## config.mk

```make
export PLATFORM = asap7
export DESIGN_NAME = behaviour_sqrt
export DESIGN_NICKNAME = d
export VERILOG_FILES = /design/src/rtl/sqrt_pkg.sv /design/src/rtl/sqrt_step.sv /design/src/rtl/behaviour_sqrt.sv
export SDC_FILE = /design/constraint.sdc
export NUM_CORES = 1
export LEC_CHECK = 0
export ABC_AREA = 1
export BUFFER_PORTS_ARGS = -buffer_cell BUFx4_ASAP7_75t_R
export CAP_MARGIN = 10
export CORE_UTILIZATION = 55
export CORNER = BC
export DETAILED_ROUTE_END_ITERATION = 7
export GPL_ROUTABILITY_DRIVEN = 0
export PLACE_DENSITY = 0.85
export SYNTH_ARGS = -nofsm -noshare
export SYNTH_HDL_FRONTEND = slang
export SYNTH_SLANG_ARGS = --single-unit
```

## constraint.sdc

```tcl
# times in ps, capacitances in fF
create_clock -name clk_i -period 326 [get_ports clk_i]
set_clock_uncertainty 10 [all_clocks]
set_input_delay 16.3 -clock clk_i [delete_from_list [all_inputs] [get_ports clk_i]]
set_output_delay 16.3 -clock clk_i [all_outputs]
set_load 2 [all_outputs]
```

## src/rtl/sqrt_pkg.sv

```systemverilog
// Shared types and constants for the sequential integer square-root unit.
package sqrt_pkg;

  typedef enum logic [1:0] {
    LOAD,
    CALC,
    DONE
  } state_t;

  localparam int DATA_W = 8;
  localparam int ROOT_W = DATA_W / 2;
  localparam int ITER   = ROOT_W;

  // Width of the iteration index; never narrower than one bit.
  function automatic int it_width(input int root_w);
    return (root_w > 1) ? $clog2(root_w) : 1;
  endfunction

endpackage

```

## src/rtl/sqrt_step.sv

```systemverilog
// One restoring square-root step: try setting bit 'it' of the partial root
// and keep it when the trial squared still fits under the operand.
module sqrt_step #(
  parameter int DATA_W = 8,
  parameter int IT_W   = 2
) (
  input  logic [DATA_W/2-1:0] root,
  input  logic [IT_W-1:0]     it,
  input  logic [DATA_W-1:0]   x,
  output logic [DATA_W/2-1:0] root_nxt
);

  localparam int RW = DATA_W / 2;

  logic [RW-1:0]     trial;
  logic [DATA_W-1:0] trial_w;
  logic [DATA_W-1:0] trial_sq;

  // A RW-bit value squared always fits in DATA_W bits, so no overflow here.
  always_comb begin
    trial    = root | (RW'(1) << it);
    trial_w  = DATA_W'(trial);
    trial_sq = trial_w * trial_w;
    root_nxt = (trial_sq <= x) ? trial : root;
  end

endmodule

```

## src/rtl/behaviour_sqrt.sv

```systemverilog
// Sequential floor square root: LOAD, DATA_W/2 CALC steps, DONE, then restart.
// enb_i freezes every register; rstn_i is a synchronous active-high reset.
module behaviour_sqrt #(
  parameter int DATA_W = 8
) (
  input  logic              clk_i,
  input  logic              rstn_i,
  input  logic              enb_i,
  input  logic [DATA_W-1:0] dt_i,
  output logic [DATA_W-1:0] dt_o
);

  import sqrt_pkg::*;

  localparam int RW = DATA_W / 2;
  localparam int IW = it_width(RW);

  state_t            state_q, state_d;
  logic [DATA_W-1:0] x_q, x_d;
  logic [RW-1:0]     root_q, root_d;
  logic [IW-1:0]     it_q, it_d;
  logic [DATA_W-1:0] dt_q, dt_d;
  logic [RW-1:0]     root_nxt;

  sqrt_step #(
    .DATA_W (DATA_W),
    .IT_W   (IW)
  ) u_step (
    .root     (root_q),
    .it       (it_q),
    .x        (x_q),
    .root_nxt (root_nxt)
  );

  // NOTE: every signal gets its hold value first so no path leaves it unassigned (no latches).
  always_comb begin
    state_d = state_q;
    x_d     = x_q;
    root_d  = root_q;
    it_d    = it_q;
    dt_d    = dt_q;
    if (enb_i) begin
      unique case (state_q)
        LOAD: begin
          x_d     = dt_i;
          root_d  = '0;
          it_d    = IW'(RW - 1);
          state_d = CALC;
        end
        CALC: begin
          root_d = root_nxt;
          if (it_q == '0) state_d = DONE;
          else            it_d    = it_q - IW'(1);
        end
        DONE: begin
          dt_d    = DATA_W'(root_q);
          state_d = LOAD;
        end
        default: state_d = LOAD;
      endcase
    end
  end

  // NOTE: non-blocking assignments so every flop samples pre-edge values together.
  always_ff @(posedge clk_i) begin
    if (rstn_i) begin
      state_q <= LOAD;
      x_q     <= '0;
      root_q  <= '0;
      it_q    <= '0;
      dt_q    <= '0;
    end else begin
      state_q <= state_d;
      x_q     <= x_d;
      root_q  <= root_d;
      it_q    <= it_d;
      dt_q    <= dt_d;
    end
  end

  assign dt_o = dt_q;

endmodule

```

After elaboration in Yosys (flattened, before gate mapping)
Index checks and enable logic that the tools add are counted.
W data, S select, Z words.
{"block": "word_totals", "regBits": 20, "wordCells": 29, "in_bits": 11, "out_inout_bits": 8}
{"block": "classes", "addsub": 1, "multipliers": 1, "n_lt_le_gt_ge": 1, "eq_ne": 5, "reduce_logical": 8, "shift": 1, "muxes": 6, "n_bitwise": 1}
{"operator": "$le A8 B8 Y1", "count": 1}
{"operator": "$mul A4 B4 Y8", "count": 1}
{"operator": "$pmux W2 S2", "count": 2}
{"operator": "$pmux W4 S2", "count": 1}
{"operator": "$reduce_and A2 Y1", "count": 3}
{"operator": "$reduce_and A3 Y1", "count": 2}
{"operator": "$logic_not A2 Y1", "count": 2}
{"operator": "$mux W2", "count": 2}
{"operator": "$mux W4", "count": 1}
{"operator": "$ne A2 B2 Y1 const B", "count": 2}
{"operator": "$or A4 B4 Y4", "count": 1}
{"operator": "$shl A1 B2 Y4 const A", "count": 1}
{"operator": "$eq A2 B1 Y1 const B", "count": 1}
{"operator": "$eq A2 B2 Y1 const B", "count": 1}
{"operator": "$ne A2 B1 Y1 const B", "count": 1}
{"operator": "$reduce_bool A2 Y1", "count": 1}
{"operator": "$sub A2 B1 Y2 const B", "count": 1}

Longest topological paths before layout
Gate-level depths: netlist of run 1.
{"block": "logic_depth", "word_depth": 6, "mapped_depth": 12, "depth_no_buf": 11}

Cells and area by module
A second synthesis of run 1 with hierarchy kept.
{"block": "hier_totals", "hier_cells": 178, "area_unflattened_um2": 21.156}
{"mod": "behaviour_sqrt", "cells_per_inst": 127, "area_per_inst_um2": 16.300, "n_inst": 1}
{"mod": "sqrt_step", "cells_per_inst": 51, "area_per_inst_um2": 4.855, "n_inst": 1}

Least setup slack after synthesis of run 1
OpenSTA, ideal clock, no wires.
{"block": "synth_timing", "path_kind": "register -> register", "from": "reg it_q[0]", "to": "reg root_q[0]", "t_arrival_ps": 195.7, "path_slack_ps": 105.9, "n_path_buf": 1, "setup_time_ps": 14.4, "period_less_slack_ps": 220.1, "required_ps": 301.6, "stages_incl_launch_ff": 12, "path_cell_list": "DFFHQNx1 > BUFx6f > INVx5 > OAI21x1 > XNOR2x2 > OAI21x1 > NOR2x1 > NOR2x1 > AOI21x1 > OAI21x1 > NAND3x1 > AOI21x1"}
{"block": "synth_between", "elab_chain_cells": 6, "word_cells_on_any_way": 8}
{"item": "start: declaration", "line_no": "behaviour_sqrt.sv:21", "source": "logic [IW-1:0] it_q, it_d;"}
{"item": "start signal: assignment", "line_no": "behaviour_sqrt.sv:76", "source": "it_q <= it_d;"}
{"item": "$shl A1 B2 Y4 (*)", "line_no": "sqrt_step.sv:21", "source": "trial = root | (RW'(1) << it);"}
{"item": "$or A4 B4 Y4 (*)", "line_no": "sqrt_step.sv:21"}
{"item": "$mul A4 B4 Y8", "line_no": "sqrt_step.sv:23", "source": "trial_sq = trial_w * trial_w;"}
{"item": "$le A8 B8 Y1", "line_no": "sqrt_step.sv:24", "source": "root_nxt = (trial_sq <= x) ? trial : root;"}
{"item": "$ne A2 B1 Y1 (no source line)"}
{"item": "$reduce_and A3 Y1 (no source line)"}
{"item": "end signal: assignment", "line_no": "behaviour_sqrt.sv:75", "source": "root_q <= root_d;"}
{"item": "end: declaration", "line_no": "behaviour_sqrt.sv:20", "source": "logic [RW-1:0] root_q, root_d;"}
Mark *: on every way between the ends. The rest lies on a longest branch, timed or not. The select of a mux whose other input is x is not followed.
A chain may end at the register's enable or synchronous reset.

Worst setup path in the final report of run 1
Ends and elaborated chain as after synthesis.

==> out/results.tsv, run 1 <==
metric	value	unit
final_cell_mix	INVx1 (26), DFFHQNx1 (20), OA21x2 (18), BUFx2 (18)	
ant_nets	0	
fin_area	23.3	um^2
crit_start	it_q[0]$_SDFFE_PP0P_	
io_pins	19	
cp.required	342	ps
rrSetupSlack	80	ps
pwr_density_cell	11000	nW/um^2
max-slew-margin-rel	69.2	%
fin_crit	246	ps
die_w	8.03	um
ys_types	23	
critPathMaxStageDelay	64	ps
path_cells	INVx5, OAI21x1, XNOR2x2, OAI21x1, NOR2x1, NOR2x1, AOI21x1, OAI21x1, NAND3x1, AOI21x1	
slowest_stage	DFFHQNx1	
hold_class	in2reg	
cp.arrival	262	ps
post_cts_resize_count	0	
post-route-period-util	75.4	%
grt_max_degree	15	
hold_viol	0	
synth_compound_area_share	33.4	%
die_area	64.5	um^2
fmaxAchievable	4.07	GHz
core	35.6	um^2
leakage	0.0138	uW
cts_buffer_depth	2	
yosys_warnings	1	
vias	1451	
path_buf_inv	1	
synth_comb_area_leader	compound AO/OA/AOI/OAI gates	
layout.nets	210	
r2r_start	it_q[0]$_SDFFE_PP0P_	
final_util	65.6	%
routedWlPerCell	1.48	um
ir_drop	2.65	mV
cts_root_buf	BUFx2	
clkSinkCount	20	
n_antenna_cell	0	
grt-ovfl-total	0	
grt_pass1_vias	1444	
first_iter_violations	21	
max_cap_viol_count	0	
rsz0062_at_grt	false	
avgViaCountPerCell	6.00	
synth-adder-area-share	0	%
layout-drive-gt1-share	33.8	%
placed_cell_area	21.9	um^2
cp_top_family	compound AO/OA/AOI/OAI gates	
avgSynthCellArea	0.116	um^2
synthesis.area	20.0	um^2
worstSetupPathType	reg2reg	
seqCellArea	5.83	um^2
core.rowCount	22	
layout_commonest_cell	INVx1	
yosysSeqAreaShare	29.1	%
outcome	finished clean	
syn_inst	173	
max_slew.worst_pin.slew	98.6	ps
synth_xor_area_share	1.68	%
multi_input_area	11.6	um^2
setup_ws	80.1	ps
path_clk_slew	27	ps
area_delta_synth_final	16.6	%
synth-simple-area-share	23.1	%
final.setup.tns	0	ps
report.final.setup_viol	0	
port_buffers	14	
dp_hpwl	280	um
min-delay-start	dt_i[0]	
p_total	256	uW
ys_seq_elements	20	
die_h	8.03	um
drc	0	
groute.usage.overall	7.13	%
cts_tree	done	
drt_first_pass_iters	3	
num-fill-cells	169	
cp-end-kind	register	
initial_utilization	56.2	%
htree_levels	1	
drv_slew	0	
crit_top_cell	OAI21x1	
numCtsBuffers	3	
clk_latency	35	ps
startpoint_type	register	
routed_wl	359	um
path_max_fanout	7	
grt_pass1_wl	600	um
dp_slack	81.1	ps
[cell type report]
type,instances,area share (%)
flip-flops and latches,20,25.0
inverters,32,6.68
multi-input cells,109,49.8
repair buffers,29,10.8
tie cells,4,0.750
well taps,44,5.50
clock buffers,4,1.44
[registers in the layout (all words and copies together) (netlist names)]
register	count
x_q	8
dt_o	4
root_q	4
state_q	2
it_q	2
[cell usage after synthesis]
library cell	instances	area [um^2]
NAND2x2	1	0.146
AND3x1	3	0.262
AOI22x1	1	0.146
INVx3	2	0.146
OA211x2	5	0.583
INVx1	26	1.14
AND2x2	3	0.262
OR4x1	1	0.102
BUFx2	9	0.656
OA21x2	18	1.84
NAND3x1	6	0.962
INVx2	3	0.175
TIELOx1	1	0.0437
AO21x1	3	0.262
NAND2x1	16	1.40
AOI21x1	16	1.87
NOR2x1	17	1.49
BUFx6f	2	0.292
DFFHQNx1	20	5.83
XNOR2x2	1	0.160
OAI21x1	17	1.98
XOR2x1	1	0.175
INVx5	1	0.102
[worst paths after layout]
path                       endpoint  depth (start not counted)
min             x_q[0]$_SDFFE_PP0P_                          3
min reg2reg     x_q[1]$_SDFFE_PP0P_                          2
max reg2reg  root_q[0]$_SDFFE_PP0P_                         10
max          root_q[0]$_SDFFE_PP0P_                         10
[routing by layer]
layer	GRT usage, %	wire length [um]	up-vias
M7	0	0	-
M6	0	0	0
M5	2.97	14	0
M4	1.76	31	18
M3	15.5	188	71
M2	14.3	124	766
M1	-	-	596
[power breakdown]
group          switching [uW]  leakage [uW]  internal, uW
Clock                    30.5      0.000217          19.9
Combinational            58.9        0.0104          39.2
Sequential               7.51       0.00325          99.9
Total                    96.9        0.0138           159
[stage by stage]
stage	std cells	hold WS, ps
finish	242	0.746
global placement	223	23.1
global route	242	0.0734
CTS	238	0.686
detailed placement	223	23.7
floorplan	176	11.9
[worst reg2reg max path, stage delays in order, from the launching register on]
cell	delay (ps)
DFFHQNx1	64
INVx5	12
OAI21x1	31
XNOR2x2	33
OAI21x1	10
NOR2x1	11
NOR2x1	11
AOI21x1	9
OAI21x1	23
NAND3x1	12
AOI21x1	11
[logic make-up after synthesis]
kind of cell | after synthesis
AO/OA/AOI/OAI | 60
XOR/XNOR | 2
buffers and inverters | 43
flip-flops | 20
other | 1
AND/OR/NAND/NOR | 47
[what timing repair did]
action,4_1_cts,5_1_grt
hold buffers,11,4
setup buffers,0,0
endpoints found under the setup margin,0,0
hold endpoints to repair,14,4
Power figures use the tool's default switching activity.
==> run 2: changes to the inputs <==
--- a/config.mk
+++ b/config.mk
@@ -5,14 +5,14 @@
 export SDC_FILE = /design/constraint.sdc
 export NUM_CORES = 1
 export LEC_CHECK = 0
-export ABC_AREA = 1
+export ABC_AREA = 0
 export BUFFER_PORTS_ARGS = -buffer_cell BUFx4_ASAP7_75t_R
 export CAP_MARGIN = 10
-export CORE_UTILIZATION = 55
+export CORE_UTILIZATION = 52
 export CORNER = BC
 export DETAILED_ROUTE_END_ITERATION = 7
 export GPL_ROUTABILITY_DRIVEN = 0
-export PLACE_DENSITY = 0.85
+export PLACE_DENSITY = 0.84
 export SYNTH_ARGS = -nofsm -noshare
 export SYNTH_HDL_FRONTEND = slang
 export SYNTH_SLANG_ARGS = --single-unit
==> constraint.sdc (replaced) <==
# times in ps, capacitances in fF
create_clock -name clk_i -period 220 [get_ports clk_i]
set_clock_uncertainty 10 [all_clocks]
set_input_delay 11 -clock clk_i [delete_from_list [all_inputs] [get_ports clk_i]]
set_output_delay 11 -clock clk_i [all_outputs]
set_load 2 [all_outputs]
==> run 2 against run 1 <==
  * The run now ends with setup timing unresolved
  * Critical path type unchanged
  * Combinational power grew 28%
  * Worst setup slack got worse by 94 ps
  * Critical endpoint is now root_q[1]$_SDFFE_PP0P_
  * First-iteration DRC count increased by 81%
  * Die area fell by 1.9%
  * Largest power group unchanged
==> out/results.tsv, run 2 <==
metric	value	unit	change
clkSinkCount	20		unchanged
use_m4	2.87	%	+1.1 points
hold_class	in2reg		
yosys_warnings	1		unchanged
vias	1610		+11%
drc	0		unchanged
max_cap_viol_count	0		unchanged
path_buf_inv	1		unchanged
outcome	complete, but fails checks		
synth-simple-area-share	21.7	%	-1.4 points
cts_root_buf	BUFx2		
htree_levels	1		unchanged
netlist_top_cells_count	DFFHQNx1 (20), NAND2x1 (16), OA211x2 (15), INVx1 (14), BUFx2 (9)		
p_seq_share	43.9	%	+1.9 points
pwr_density_cell	14400	nW/um^2	+32%
die_h	7.96	um	-0.93%
area_delta_synth_final	34.3	%	
synth-main-ff-cell	DFFHQNx1		
path_clk_slew	25	ps	-2 ps
grt_pass1_vias	1485		+2.8%
initial_utilization	55.3	%	-0.92 points
use_m2	17.0	%	+2.7 points
routed_wl	402	um	+12%
leakage	0.0167	uW	+20%
drv_slew	0		unchanged
grt-ovfl-total	0		unchanged
cp_top_family	compound AO/OA/AOI/OAI gates		
synth_compound_area_share	33.5	%	+0.13 points
ant_nets	0		unchanged
routedWlPerCell	1.60	um	+8.0%
cp-end-kind	register		
io_pins	19		unchanged
grt_max_degree	22		+7
switching_share	30.9	%	-6.9 points
path_cells	BUFx3, NAND2x1, NAND2x1, OA31x2, OA21x2, AO221x1, AO33x2, AO33x2		
n_antenna_cell	0		unchanged
startpoint_type	register		
final_cell_mix	BUFx3 (30), BUFx2 (25), DFFHQNx1 (19)		
holdWs	2.04	ps	+1.29 ps
yosys.area.top_type	DFFHQNx1		
synth_comb_area_leader	compound AO/OA/AOI/OAI gates		
rsz0062_at_grt	true		
rrSetupSlack	-14	ps	-94 ps
switchingPower	111	uW	+14%
core.rowCount	21		-4.5%
avgSynthCellArea	0.124	um^2	+7.1%
groute.usage.overall	8.40	%	+1.3 points
yosysSeqAreaShare	31.6	%	+2.5 points
die_area	63.3	um^2	-1.9%
slowest_stage	DFFHQNx2		
setup_ws	-13.7	ps	-93.8 ps
synthesis.area	18.5	um^2	-7.8%
layout.nets	221		+5.2%
final_util	74.3	%	+8.7 points
max_slew.worst_pin.slew	91.1	ps	-7.47 ps
worstSetupPathType	reg2reg		
drt_first_pass_iters	2		-1
hold_viol	0		unchanged
async_flop_share	0	%	unchanged
avgViaCountPerCell	6.41		+7.0%
synth-adder-area-share	0.711	%	+0.71 points
max-slew-margin-rel	71.5	%	+2.3 points
ys_seq_elements	20		unchanged
post-route-period-util	106	%	+31 points
ir_drop	10.1	mV	+280%
layout_commonest_cell	BUFx3		
top_register	x_q		
largest_reg_flops	8		unchanged
layout-drive-gt1-share	53.1	%	+19 points
cts_tree	done		
numCtsBuffers	3		unchanged
cts_buffer_depth	2		unchanged
die_w	7.96	um	-0.93%
busiest_layer	M3		
critPathMaxStageDelay	57	ps	-8 ps
cp.arrival	259	ps	-3 ps
port_buffers	14		unchanged
use_m3	18.9	%	+3.4 points
fin_crit	234	ps	-12.2 ps
fmaxAchievable	4.28	GHz	+5.2%
cp.required	245	ps	-96 ps
clk_latency	35	ps	about the same
comb_power_share	35.3	%	-3.0 points
report.final.setup_viol	4		+4
synth_top_area_share	31.6	%	+2.5 points
yosys-top-cells-area	DFFHQNx1 (32%), OA211x2 (9.5%), NAND2x1 (7.6%), OA21x2 (4.4%), BUFx2 (3.6%)		
first_iter_violations	38		+81%
core	33.4	um^2	-6.3%
path_max_fanout	6		-1
grt_pass1_wl	663	um	+11%
ys_types	34		+48%
synth_xor_area_share	0.869	%	-0.81 points
p_clk_share	20.8	%	+1.1 points
yosysMostFrequentCell	DFFHQNx1		
power.internal	247	uW	+55%
dp_hpwl	292	um	+4.1%
syn_inst	149		-14%
violations	setup timing		
[run 2: path summary, 6_finish.rpt]
kind	startpoint	end	depth (start not counted)
min	rstn_i	it_q[0]$_SDFFE_PP0P_	4
max reg2reg	it_q[0]$_SDFFE_PP0P_	root_q[1]$_SDFFE_PP0P_	8
min reg2reg	dt_o[0]$_SDFFE_PP0P_	dt_o[0]$_SDFFE_PP0P_	2
max	it_q[0]$_SDFFE_PP0P_	root_q[1]$_SDFFE_PP0P_	8
[run 2: layer usage]
metal  vias up  wire, um
M7           -         0
M6           0         0
M5           0        12
M4          18        44
M3         112       219
M2         840       126
M1         640         -
[run 2: cell families (layout without fill, tap and decap cells)]
family                     after synthesis  count (layout)
adders and majority gates                1               1
DFF                                     20              20
AOI/OAI and AO/OA                       51              51
xor gates and xnor gates                 1               1
and+or+nand+nor                         43              43
buffers and inverters                   32              89
other                                    1               4
[run 2: tightest hold or removal path: cells and delay by family]
| kind | cells | cell delay [ps] |
|---|---|---|
| AOI/OAI and AO/OA | 1 | 6 |
| buffers and inverters | 3 | 42 |
[run 2: area by class of cell]
type | instances | area (um^2)
Multi-Input combinational cell | 96 | 10.5
Fill cell | 143 | 8.59
Timing Repair Buffer | 68 | 5.92
Sequential cell | 20 | 5.85
Tap cell | 42 | 1.22
Inverter | 17 | 0.802
Clock buffer | 4 | 0.335
Tie cell | 4 | 0.175
[run 2: metrics by stage]
step / worst slack [ps] / instances / instance area (um^2) / TNS, ps / total power, uW
floorplan: -12.1 / 152 / 18.6 / -35.5 / 246
global placement: -16.8 / 225 / 22.8 / -46.5 / 275
detailed placement: -20.1 / 225 / 22.8 / -61.1 / 277
CTS: -10.7 / 243 / 24.2 / -33.7 / 354
global route: -17.5 / 251 / 24.8 / -55.5 / 367
finish: -13.7 / 251 / 24.8 / -39.9 / 358
[run 2: power by group through the flow]
stage	Clock, uW	Combinational (uW)	Sequential (uW)
after global placement	0	113	162
after detailed placement	0	115	162
after CTS	75.1	122	157
final	74.2	126	157
after floorplan	0	85.4	161
after global routing	78.2	131	158
[run 2: repair_timing]
action	4_1_cts	5_1_grt
hold endpoints to repair	13	8
hold buffers	14	8
gates resized for setup	2	0
setup endpoints to repair	4	4
setup buffers	0	0
pin swaps	3	0
